[src/rtl/score_display_if.sv]
// Beam/score bus between the frame timing, score counter and score renderer.
interface score_display_if;
   logic        game_tick;
   logic [15:0] score;
   logic [9:0]  hpos;
   logic [9:0]  vpos;
   logic        display_on;
   logic        pixel_on;

   modport master (
      output game_tick, score, hpos, vpos, display_on,
      input  pixel_on
   );

   modport slave (
      input  game_tick, score, hpos, vpos, display_on,
      output pixel_on
   );
endinterface

[src/rtl/score_display.sv]
// Draws the frame-latched 4-digit BCD score inside a fixed screen box,
// two-stage pipelined from beam position to pixel_on, leading zeros blanked.
module score_display #(
   parameter int X0          = 560,
   parameter int Y0          = 16,
   parameter int SCALE_SHIFT = 2
) (
   input logic             clk,
   input logic             rst_n,
   score_display_if.slave  bus
);

   localparam int CW = 5 << SCALE_SHIFT;
   localparam int H  = 5 << SCALE_SHIFT;
   localparam logic [31:0] XL  = 32'(X0);
   localparam logic [31:0] XH  = 32'(X0 + 4 * CW);
   localparam logic [31:0] YL  = 32'(Y0);
   localparam logic [31:0] YH  = 32'(Y0 + H);
   localparam logic [31:0] CW1 = 32'(CW);
   localparam logic [31:0] CW2 = 32'(2 * CW);
   localparam logic [31:0] CW3 = 32'(3 * CW);

   logic        tick_q;
   logic [15:0] snap_q;

   logic        box_d, box_q;
   logic        de_q;
   logic [1:0]  k_d, k_q;
   logic [2:0]  fc_d, fc_q;
   logic [2:0]  fr_d, fr_q;
   logic        pixel_d, pixel_q;

   logic [31:0] hx, vy, rel_x, rel_y, off_x;
   logic [3:0]  digit;
   logic [3:0]  row;
   logic        lit;
   logic        blank;

   // 4x5 glyph, row 0 in the top nibble; non-decimal nibbles draw nothing
   function automatic logic [3:0] font_row(input logic [3:0] d,
                                           input logic [2:0] r);
      logic [19:0] g;
      logic [3:0]  n;
      g = 20'h0;
      n = 4'h0;
      case (d)
         4'd0:    g = 20'hF999F;
         4'd1:    g = 20'h26227;
         4'd2:    g = 20'hF1F8F;
         4'd3:    g = 20'hF171F;
         4'd4:    g = 20'h99F11;
         4'd5:    g = 20'hF8F1F;
         4'd6:    g = 20'hF8F9F;
         4'd7:    g = 20'hF1244;
         4'd8:    g = 20'hF9F9F;
         4'd9:    g = 20'hF9F1F;
         default: g = 20'h0;
      endcase
      case (r)
         3'd0:    n = g[19:16];
         3'd1:    n = g[15:12];
         3'd2:    n = g[11:8];
         3'd3:    n = g[7:4];
         3'd4:    n = g[3:0];
         default: n = 4'h0;
      endcase
      return n;
   endfunction

   // snapshot one cycle after the tick to catch the counter's new value
   always_ff @(posedge clk or negedge rst_n) begin
      if (!rst_n) begin
         tick_q <= 1'b0;
         snap_q <= 16'h0;
      end else begin
         tick_q <= bus.game_tick;
         if (tick_q) snap_q <= bus.score;
      end
   end

   assign hx    = 32'(bus.hpos);
   assign vy    = 32'(bus.vpos);
   assign rel_x = hx - XL;
   assign rel_y = vy - YL;
   assign box_d = (hx >= XL) && (hx < XH) && (vy >= YL) && (vy < YH);

   always_comb begin
      k_d   = 2'd3;
      off_x = rel_x - CW3;
      unique case (1'b1)
         (rel_x < CW1): begin
            k_d   = 2'd0;
            off_x = rel_x;
         end
         (rel_x >= CW1) && (rel_x < CW2): begin
            k_d   = 2'd1;
            off_x = rel_x - CW1;
         end
         (rel_x >= CW2) && (rel_x < CW3): begin
            k_d   = 2'd2;
            off_x = rel_x - CW2;
         end
         (rel_x >= CW3): begin
            k_d   = 2'd3;
            off_x = rel_x - CW3;
         end
      endcase
   end

   assign fc_d = 3'(off_x >> SCALE_SHIFT);
   assign fr_d = 3'(rel_y >> SCALE_SHIFT);

   always_ff @(posedge clk or negedge rst_n) begin
      if (!rst_n) begin
         box_q <= 1'b0;
         de_q  <= 1'b0;
         k_q   <= 2'd0;
         fc_q  <= 3'd0;
         fr_q  <= 3'd0;
      end else begin
         box_q <= box_d;
         de_q  <= bus.display_on;
         k_q   <= k_d;
         fc_q  <= fc_d;
         fr_q  <= fr_d;
      end
   end

   always_comb begin
      digit = snap_q[3:0];
      blank = 1'b0;
      case (k_q)
         2'd0: begin
            digit = snap_q[15:12];
            blank = (snap_q[15:12] == 4'h0);
         end
         2'd1: begin
            digit = snap_q[11:8];
            blank = (snap_q[15:8] == 8'h0);
         end
         2'd2: begin
            digit = snap_q[7:4];
            blank = (snap_q[15:4] == 12'h0);
         end
         default: begin
            digit = snap_q[3:0];
            blank = 1'b0;
         end
      endcase
   end

   assign row = font_row(digit, fr_q);

   always_comb begin
      lit = 1'b0;
      if (fc_q < 3'd4) lit = row[2'(3'd3 - fc_q)];
   end

   assign pixel_d = de_q & box_q & lit & ~blank;

   always_ff @(posedge clk or negedge rst_n) begin
      if (!rst_n) pixel_q <= 1'b0;
      else        pixel_q <= pixel_d;
   end

   assign bus.pixel_on = pixel_q;

endmodule

[src/flat_wrapper.sv]
// flat-port wrapper written by rule: the top's interface ports become plain ports
module score_display_flat 
#(
   parameter int X0          = 560,
   parameter int Y0          = 16,
   parameter int SCALE_SHIFT = 2
)
  (clk, rst_n, bus_game_tick, bus_score, bus_hpos, bus_vpos, bus_display_on, bus_pixel_on);
  score_display_if bus_i ();
  input logic clk;
  input logic rst_n;
  input wire logic [$bits(bus_i.game_tick)-1:0] bus_game_tick;
  input wire logic [$bits(bus_i.score)-1:0] bus_score;
  input wire logic [$bits(bus_i.hpos)-1:0] bus_hpos;
  input wire logic [$bits(bus_i.vpos)-1:0] bus_vpos;
  input wire logic [$bits(bus_i.display_on)-1:0] bus_display_on;
  output wire logic [$bits(bus_i.pixel_on)-1:0] bus_pixel_on;
  assign bus_i.game_tick = bus_game_tick;
  assign bus_i.score = bus_score;
  assign bus_i.hpos = bus_hpos;
  assign bus_i.vpos = bus_vpos;
  assign bus_i.display_on = bus_display_on;
  assign bus_pixel_on = bus_i.pixel_on;
  score_display #(.X0(X0), .Y0(Y0), .SCALE_SHIFT(SCALE_SHIFT)) u_core (.clk(clk), .rst_n(rst_n), .bus(bus_i));
endmodule
[config.mk]
export PLATFORM = asap7
export DESIGN_NAME = score_display_flat
export DESIGN_NICKNAME = d
export VERILOG_FILES = /design/src/rtl/score_display_if.sv /design/src/rtl/score_display.sv /design/src/flat_wrapper.sv
export SDC_FILE = /design/constraint.sdc
export NUM_CORES = 1
export LEC_CHECK = 0
export BUFFER_PORTS_ARGS = -buffer_cell BUFx3_ASAP7_75t_R
export CORE_ASPECT_RATIO = 0.9
export CORE_MARGIN = 1
export CORE_UTILIZATION = 43
export CORNER = WC
export CTS_CLUSTER_SIZE = 16
export DETAILED_ROUTE_END_ITERATION = 6
export PLACE_DENSITY = 0.65
export SLEW_MARGIN = 20
export SYNTH_ARGS = -nofsm -noshare
export SYNTH_HDL_FRONTEND = slang
export SYNTH_SLANG_ARGS = --single-unit
[constraint.sdc]
# times in ps, capacitances in fF
create_clock -name clk -period 1220 [get_ports clk]
set_input_delay 0 -clock clk [delete_from_list [all_inputs] [get_ports clk]]
set_output_delay 0 -clock clk [all_outputs]
set_load 5 [all_outputs]
==> results.json, run 1 <==
{
  "place.gp.congestion": 0.549,
  "synthTopCellsByArea": "DFFASRHQNx1, NAND2x1, OAI21x1",
  "comb_power_share_pct": 41.9,
  "crit_fanout": 17,
  "maxCapViolCount": 0,
  "ys_ff_latch": 28,
  "synth_cell_type_count": 35,
  "core_area_um2": 65.3,
  "powerDensity_nw_per_um2": 1190,
  "vias": 2561,
  "p_leak_nw": 412,
  "worst_slack_ps": 565,
  "wl_m3_um": 316,
  "clock_sinks": 28,
  "synthCells": 221,
  "die-area_um2": 105,
  "grt_start_max_net_pins": 29,
  "grt_overflow": 0,
  "grt_pass1_wl_mm": 1.05,
  "cts_resized": 0,
  "cp_slowest_cell": "DFFASRHQNx1",
  "holdWs_ps": 4.70,
  "clockBufferDepth": 2,
  "fp.dieH_um": 9.82,
  "hold_class": "in -> reg",
  "cts_made_buffers": 3,
  "ir_drop_mv": 0.489,
  "crit_required_ps": 1278,
  "synth_top_area_share_pct": 36.3,
  "top_layer_used": "M5",
  "cp_cell_sequence": "NAND2x1 > OA211x2 > OR4x1 > OA211x2 > OR2x2 > OA211x2 > OR4x1 > OAI21x1",
  "layout.nets": 419,
  "ys_seq_area_share_pct": 36.3,
  "final_area_um2": 41.5,
  "holdBufCountCts": 97,
  "switchingPower_w": 0.0000169,
  "grt_pass1_vias": 2612,
  "nFillCells": 374,
  "layout-drive-gt1-share_pct": 50.1,
  "fin_crit_sh_pct": 53.7,
  "path_class": "reg -> reg",
  "drt-wirelength-per-cell_um": 1.39,
  "setup_violations": 0,
  "drt-total-wl_um": 602,
  "num_rows": 28,
  "tns_ps": 0,
  "r2r_setup_slack_ps": 565,
  "clk_pin_slew_ps": 77,
  "endpoint_kind": "flip-flop",
  "p_int_w": 0.0000322,
  "maxSlewHeadroom_pct": 38.5,
  "wl_m2_um": 213,
  "cts_setup_buffers": 0,
  "critPathLaunchType": "flip-flop",
  "worstMarginPinSlew_ps": 197,
  "finClkSkew_ps": 9.94,
  "firstDrtPassIters": 3,
  "cp_common_cell": "OA211x2",
  "h-tree-depth": 1,
  "dr.first_iter.drc_count": 62,
  "placed_area_um2": 34.2,
  "fin_crit_ps": 655,
  "layout_common_cells": "BUFx2, BUFx3, INVx1",
  "ant_nets": 0,
  "synth-async-reset-ratio_pct": 100,
  "start_util_pct": 44.8,
  "post-route-util_pct": 63.6,
  "ctsRootBufferMaster": "BUFx2",
  "clockPowerShare_pct": 17.6,
  "hold_viol_final": 0,
  "slew_viol_final": 0,
  "ioPinCount": 41,
  "ys.flop_type": "DFFASRHQNx1",
  "cpPeakStageDelay_ps": 182,
  "io_buffers": 36,
  "run_status": "finished clean",
  "track_usage_pct": 7.57,
  "wl_m4_um": 45,
  "grt_setup_unrepaired": "no",
  "critPathArrivalTime_ps": 713,
  "dp_hpwl_um": 415,
  "vias_per_cell": 5.91,
  "drc_errors": 0,
  "die_x_um": 10.7,
  "syn_avg_cell_area_um2": 0.132,
  "yosys_warnings": 1,
  "synth_top_cell_by_area": "DFFASRHQNx1",
  "power_frac_seq_pct": 40.5,
  "diodes": 0,
  "cts_tree": "done",
  "synthesis.area_um2": 29.2,
  "switching_share_pct": 34.2,
  "clock_latency_ps": 79,
  "area_growth_pct": 42.0,
  "layout_commonest_cell": "BUFx2",
  "max_freq_ghz": 1.53,
  "pre_cts_slack_ps": 570
}
==> metrics by stage <==
| step | total power (W) | instances |
|---|---|---|
| floorplan | 0.0000331 | 248 |
| global placement | 0.0000366 | 332 |
| detailed placement | 0.0000367 | 332 |
| CTS | 0.0000496 | 433 |
| global route | 0.0000515 | 433 |
| finish | 0.0000496 | 433 |
==> critical path, delay by kind of cell (launching register included) <==
kind | cells | cell delay, ps
flip-flops | 1 | 182
AND/OR/NAND/NOR | 4 | 229
AO/OA/AOI/OAI | 4 | 221
==> area by class of cell <==
| cell class | instances | area (um2) | area share [%] |
|---|---|---|---|
| Clock buffer | 3 | 0.219 | 0.527 |
| Clock inverter | 1 | 0.0729 | 0.176 |
| Inverter | 31 | 1.36 | 3.26 |
| Multi-Input combinational cell | 152 | 16.1 | 38.8 |
| Sequential cell | 28 | 10.6 | 25.6 |
| Tap cell | 56 | 1.63 | 3.93 |
| Tie cell | 28 | 1.22 | 2.95 |
| Timing Repair Buffer | 134 | 10.3 | 24.8 |
==> layer usage <==
metal | GRT usage (%) | vias to the layer above
M4 | 1.88 | 22
M7 | 0 | -
M5 | 2.59 | 0
M3 | 16.1 | 112
M1 | - | 1062
M2 | 16.1 | 1365
M6 | 0 | 0
==> power by group through the flow <==
stage / clock network (W) / registers (W) / logic, W
after CTS: 0.00000895 / 0.0000201 / 0.0000205
after global routing: 0.00000943 / 0.0000202 / 0.0000219
after global placement: 0 / 0.0000205 / 0.0000160
after floorplan: 0 / 0.0000201 / 0.0000131
final: 0.00000873 / 0.0000201 / 0.0000207
after detailed placement: 0 / 0.0000206 / 0.0000161
==> synth_stat cells, types with 3 or more instances <==
master / number
AND2x2: 11
AND3x1: 4
AND4x1: 4
AO21x1: 16
AOI211x1: 3
BUFx2: 6
DFFASRHQNx1: 28
INVx1: 31
NAND2x1: 23
NOR2x1: 7
OA211x2: 12
OA21x2: 10
OAI21x1: 13
OR2x2: 6
OR2x4: 3
OR3x1: 7
OR4x1: 10
==> logic make-up after synthesis <==
| kind of cell | count (synthesis) | synth area share (%) |
|---|---|---|
| AOI/OAI and AO/OA | 70 | 28.5 |
| xor gates and xnor gates | 1 | 0.548 |
| adders and majority gates | 1 | 0.698 |
| buffers and inverters | 40 | 8.42 |
| DFF | 28 | 36.3 |
| other | 1 | 0.150 |
| and+or+nand+nor | 80 | 25.4 |
==> path summary, 6_finish.rpt <==
path	startpoint	endpoint	cells past startpoint
setup / recovery	u_core.k_q[1]	u_core.bus.pixel_on	8
hold / removal	bus_score[14]	u_core.snap_q[14]	6
setup reg to reg	u_core.k_q[1]	u_core.bus.pixel_on	8
hold reg to reg	u_core.snap_q[12]	u_core.snap_q[12]	1
max in group asynchronous	rst_n	u_core.de_q	4
min in group asynchronous	rst_n	u_core.snap_q[3]	4
==> registers in the layout, indices dropped and copies added (netlist names) <==
name                 cells
u_core.box_q             1
u_core.snap_q           16
u_core.k_q               2
u_core.bus.pixel_on      1
u_core.de_q              1
u_core.fc_q              3
u_core.fr_q              3
u_core.tick_q            1
Power figures use the tool's default switching activity.
==> run 2: changes to the inputs <==
--- a/config.mk
+++ b/config.mk
@@ -12,7 +12,7 @@
 export CORNER = WC
 export CTS_CLUSTER_SIZE = 16
 export DETAILED_ROUTE_END_ITERATION = 6
-export PLACE_DENSITY = 0.65
+export PLACE_DENSITY = 0.68
 export SLEW_MARGIN = 20
 export SYNTH_ARGS = -nofsm -noshare
 export SYNTH_HDL_FRONTEND = slang
==> constraint.sdc (replaced) <==
# times in ps, capacitances in fF
create_clock -name clk -period 591 [get_ports clk]
set_input_delay 0 -clock clk [delete_from_list [all_inputs] [get_ports clk]]
set_output_delay 0 -clock clk [all_outputs]
set_load 5 [all_outputs]
==> run 2 against run 1 <==
First-iteration DRC count is 16% lower. Register-to-register slack lost 550 ps. Core utilization grew 0.49 points. Global-route usage is 0.28 points higher. Cell count increased by 0.23%. Sequential cell count unchanged. Clock power is 140% higher. Critical path depth unchanged. Critical endpoint unchanged. Highest routed layer unchanged.
==> results.json, run 2 (synthesis gave the netlist of run 1 again) <==
{
  "top_regs": "u_core.snap_q: 16 flops, u_core.fc_q: 3 flops, u_core.fr_q: 3 flops",
  "die-area_um2": 105,
  "tns_ps": 0,
  "grt_start_max_net_pins": 29,
  "cts_resized": 0,
  "critPathLaunchType": "flip-flop",
  "ioPinCount": 41,
  "ctsRootBufferMaster": "BUFx2",
  "clockPowerShare_pct": 20.1,
  "comb_power_share_pct": 41.0,
  "post-route-util_pct": 64.1,
  "layout_common_cells": "BUFx2, BUFx3, INVx1",
  "crit_required_ps": 641,
  "slew_viol_final": 0,
  "p_leak_nw": 425,
  "firstDrtPassIters": 3,
  "hold_class": "in -> reg",
  "cts_tree": "done",
  "final_area_um2": 41.9,
  "grt_overflow": 0,
  "fp.dieH_um": 9.82,
  "start_util_pct": 44.8,
  "fin_crit_sh_pct": 97.7,
  "h-tree-depth": 1,
  "wl_m3_um": 333,
  "power_frac_seq_pct": 38.9,
  "maxCapViolCount": 0,
  "grt_setup_unrepaired": "no",
  "stdcell_count": 434,
  "powerDensity_nw_per_um2": 2520,
  "maxSlewHeadroom_pct": 39.9,
  "run_status": "finished clean",
  "critPathArrivalTime_ps": 627,
  "ant_nets": 0,
  "finClkSkew_ps": 9.69,
  "grt_use_m2_pct": 16.2,
  "worstMarginPinSlew_ps": 192,
  "dp_hpwl_um": 419,
  "hold_viol_final": 0,
  "grtUsagem4_pct": 1.29,
  "switching_share_pct": 32.8,
  "ir_drop_mv": 1.15,
  "dr.first_iter.drc_count": 52,
  "grt_pass1_vias": 2573,
  "vias_per_cell": 6.09,
  "top_register": "u_core.snap_q",
  "clockBufferDepth": 2,
  "wl_m4_um": 44,
  "diodes": 0,
  "largest_reg_flops": 16,
  "dp.cells": 338,
  "core_area_um2": 65.3,
  "num_rows": 28,
  "p_int_w": 0.0000704,
  "layout_commonest_cell": "BUFx2",
  "die_x_um": 10.7,
  "endpoint_kind": "flip-flop",
  "fin_crit_ps": 577,
  "layout-drive-gt1-share_pct": 50.3,
  "use_m3_pct": 17.1,
  "layout.nets": 420,
  "crit_fanout": 6,
  "switchingPower_w": 0.0000346,
  "setup_violations": 0,
  "clock_sinks": 28,
  "cts_made_buffers": 3,
  "place.gp.congestion": 0.547,
  "max_freq_ghz": 1.73,
  "area_growth_pct": 43.1,
  "drt-total-wl_um": 635,
  "placed_area_um2": 34.8,
  "clk_pin_slew_ps": 73,
  "clock_latency_ps": 78,
  "grt_pass1_wl_mm": 1.09,
  "wl_m2_um": 221,
  "drt-wirelength-per-cell_um": 1.46,
  "drc_errors": 0,
  "path_class": "reg -> reg",
  "track_usage_pct": 7.85,
  "io_buffers": 36,
  "vias": 2643,
  "grt-busiest-layer": "M3"
}
-- run 2: cell count changes in the layout (fill, tap and decap cells not counted), sizes merged --
cell	change
BUF	+2
INV	-1
-- run 2: per-stage QoR --
stage | hold slack [ps] | power, W | setup slack (ps)
after floorplan | -28.2 | 0.0000680 | 9.54
after global placement | 4.59 | 0.0000763 | 27.2
after detailed placement | 4.85 | 0.0000764 | 25.3
after CTS | 3.14 | 0.000105 | 10.7
after global routing | 1.03 | 0.000109 | 0.187
final | 4.48 | 0.000105 | 13.8
-- run 2: layer usage --
metal,vias to the layer above,share of wire [%]
M7,-,0
M6,0,0
M5,0,5.7
M4,31,6.9
M3,139,52
M2,1409,35
M1,1064,-
-- run 2: worst paths after layout --
path / startpoint / to / slack (ps) / cells past startpoint
max: u_core.k_q[0] / u_core.bus.pixel_on / 14 / 8
min: bus_score[10] / u_core.snap_q[10] / 4 / 6
max reg2reg: u_core.k_q[0] / u_core.bus.pixel_on / 14 / 8
min reg2reg: u_core.snap_q[12] / u_core.snap_q[12] / 86 / 1
max in group asynchronous: rst_n / u_core.fr_q[1] / 528 / 4
min in group asynchronous: rst_n / u_core.snap_q[3] / 6 / 4
-- run 2: final cells by class --
class | instances | area (um2)
fillers | 362 | 23.5
repair buffers | 135 | 10.5
well taps | 56 | 1.63
flip-flops and latches | 28 | 10.6
tie cells | 28 | 1.22
multi-input cells | 152 | 16.1
clock buffers | 4 | 0.394
inverters | 31 | 1.36
-- run 2: power by group through the flow --
| stage | Sequential (W) | Combinational, W | Clock (W) |
|---|---|---|---|
| final | 0.0000410 | 0.0000433 | 0.0000212 |
| after global routing | 0.0000414 | 0.0000453 | 0.0000227 |
| after CTS | 0.0000410 | 0.0000426 | 0.0000215 |
| after detailed placement | 0.0000421 | 0.0000343 | 0 |
| after global placement | 0.0000420 | 0.0000343 | 0 |
| after floorplan | 0.0000413 | 0.0000267 | 0 |
-- run 2: worst max-delay path, stage by stage (launching register included) --
cell         delay [ps]
DFFASRHQNx1         122
INVx1                34
OA211x2              74
OR4x1                80
OA211x2              74
OR2x2                38
OA211x2              48
OR4x1                64
OAI21x1              14
-- run 2: timing repair --
action                     in CTS  in global routing
setup buffers                   0                  1
hold buffers                   91                  0
hold endpoints to repair       55                  0
setup endpoints to repair       0                  1
==> run 3: changes to the inputs <==
==> constraint.sdc (replaced) <==
# times in ps, capacitances in fF
create_clock -name clk -period 591 [get_ports clk]
set_input_delay 118.2 -clock clk [delete_from_list [all_inputs] [get_ports clk]]
set_output_delay 118.2 -clock clk [all_outputs]
set_load 5 [all_outputs]
==> run 3 against run 2 <==
Design area fell by 16%. Combinational power shrank 21%. Total power shrank 13%. Clock power is 25% lower. Die area did not move. First-iteration DRC count grew 62%. Hold slack better by 22 ps. Sequential cell count is the same. Setup slack improved by 12 ps. Critical endpoint unchanged. Largest cell class unchanged. Highest routed layer unchanged.
==> results.json, run 3 (synthesis gave the netlist of run 1 again) <==
{
  "slew_viol_final": 0,
  "tns_ps": 0,
  "final_area_um2": 35.0,
  "dp_hpwl_um": 417,
  "finClkSkew_ps": 10.6,
  "hold_start": "bus_game_tick",
  "timing.rr.start": "u_core.k_q[1]",
  "io_buffers": 36,
  "ioPinCount": 41,
  "layout_common_cells": "BUFx3, INVx1, DFFASRHQNx1, TIEHIx1, NAND2x1",
  "rr_worst_depth": 9,
  "die-area_um2": 105,
  "cts_tree": "done",
  "critPathArrivalTime_ps": 618,
  "layout_commonest_cell": "BUFx3",
  "path_class": "reg -> reg",
  "ctsRootBufferMaster": "BUFx2",
  "ant_nets": 0,
  "place.gp.congestion": 0.555,
  "holdBufCountCts": 0,
  "drc_errors": 0,
  "worstMarginPinSlew_ps": 164,
  "cp-startpoint": "u_core.k_q[1]",
  "max_freq_ghz": 1.77,
  "clk_pin_slew_ps": 70,
  "ir_drop_mv": 0.915,
  "fin_crit_sh_pct": 95.6,
  "cp_cell_sequence": "BUFx6f > NAND2x1 > OA211x2 > OR4x1 > OA211x2 > OR2x2 > OA211x2 > OR4x1 > OAI21x1",
  "cpPeakStageDelay_ps": 99,
  "grt_pass1_wl_um": 881,
  "h-tree-depth": 1,
  "largest_reg_flops": 16,
  "core_area_um2": 65.3,
  "fp.dieH_um": 9.82,
  "track_usage_pct": 6.32,
  "num_rows": 28,
  "clock_latency_ps": 77,
  "start_util_pct": 44.8,
  "run_status": "finished clean",
  "cts_setup_buffers": 0,
  "critPathLaunchType": "flip-flop",
  "p_leak_nw": 329,
  "endpoint_kind": "flip-flop",
  "grt_start_max_net_pins": 29,
  "drt-wirelength-per-cell_um": 1.49,
  "grt_pass1_vias": 2112,
  "top_regs": "u_core.snap_q: 16 flops, u_core.fc_q: 3 flops, u_core.fr_q: 3 flops",
  "cts_resized": 0,
  "hold_class": "in -> reg",
  "drt-total-wl_um": 508,
  "layout.nets": 328,
  "hold_viol_final": 0,
  "dr.first_iter.drc_count": 84,
  "area_growth_pct": 19.6,
  "clockBufferDepth": 2,
  "diodes": 0,
  "grt_setup_unrepaired": "no",
  "crit_required_ps": 644,
  "die_x_um": 10.7,
  "vias_per_cell": 6.40,
  "clock_sinks": 28,
  "top_register": "u_core.snap_q",
  "powerDensity_nw_per_um2": 2610,
  "grt_overflow": 0,
  "maxCapViolCount": 0,
  "setup_violations": 0,
  "cp_common_cell": "OA211x2",
  "firstDrtPassIters": 4,
  "fin_crit_ps": 565,
  "cts_made_buffers": 3,
  "layout-drive-gt1-share_pct": 34.0,
  "cp_slowest_cell": "DFFASRHQNx1",
  "min_path_cells": 1,
  "maxSlewHeadroom_pct": 48.8,
  "placed_area_um2": 34.8,
  "vias": 2182,
  "post-route-util_pct": 53.5,
  "crit_fanout": 17
}
-- run 3: changes by cell type in the layout (fill, tap and decap cells not counted), sizes merged --
cell	delta
BUF	-93
-- run 3: stage by stage --
step,setup slack (ps),power [W],hold WS (ps),instances
3_5_place_dp,29.3,0.0000764,89.1,338
3_3_place_gp,31.1,0.0000762,86.9,338
6_report,26.0,0.0000914,26.0,341
5_1_grt,11.6,0.0000950,20.5,341
2_1_floorplan,9.54,0.0000680,82.4,248
4_1_cts,25.8,0.0000920,23.4,341
-- run 3: worst paths after layout --
| path | end | slack [ps] |
|---|---|---|
| hold / removal | u_core.tick_q | 26 |
| setup / recovery | u_core.bus.pixel_on | 26 |
| setup reg to reg | u_core.bus.pixel_on | 26 |
| hold reg to reg | u_core.snap_q[12] | 86 |
| min in group asynchronous | u_core.snap_q[2] | 42 |
| max in group asynchronous | u_core.fc_q[0] | 505 |
-- run 3: report_power, final --
group	internal [W]	switching (W)	leakage, nW	total [W]
clock network	0.00000414	0.0000119	2.83	0.0000160
registers	0.0000377	0.00000317	68.0	0.0000410
logic	0.0000179	0.0000163	258	0.0000344
-- run 3: layout make-up --
cell class / instances / area (um2)
Fill cell: 378 / 30.3
Timing Repair Buffer: 43 / 3.81
Inverter: 31 / 1.36
Multi-Input combinational cell: 152 / 16.1
Clock buffer: 3 / 0.219
Sequential cell: 28 / 10.6
Tap cell: 56 / 1.63
Tie cell: 28 / 1.22
-- run 3: routing by layer --
metal,track usage [%],wire (um),vias up
M4,1.53,42,29
M5,2.82,28,0
M6,0,0,0
M3,12.2,248,124
M7,0,0,-
M2,14.4,189,1150
M1,-,-,879
-- run 3: critical path: cells and delay by family, from the launching register on --
kind	cells	cell delay [ps]
and+or+nand+nor	4	199
DFF	1	99
AOI/OAI and AO/OA	4	201
buffers and inverters	1	42
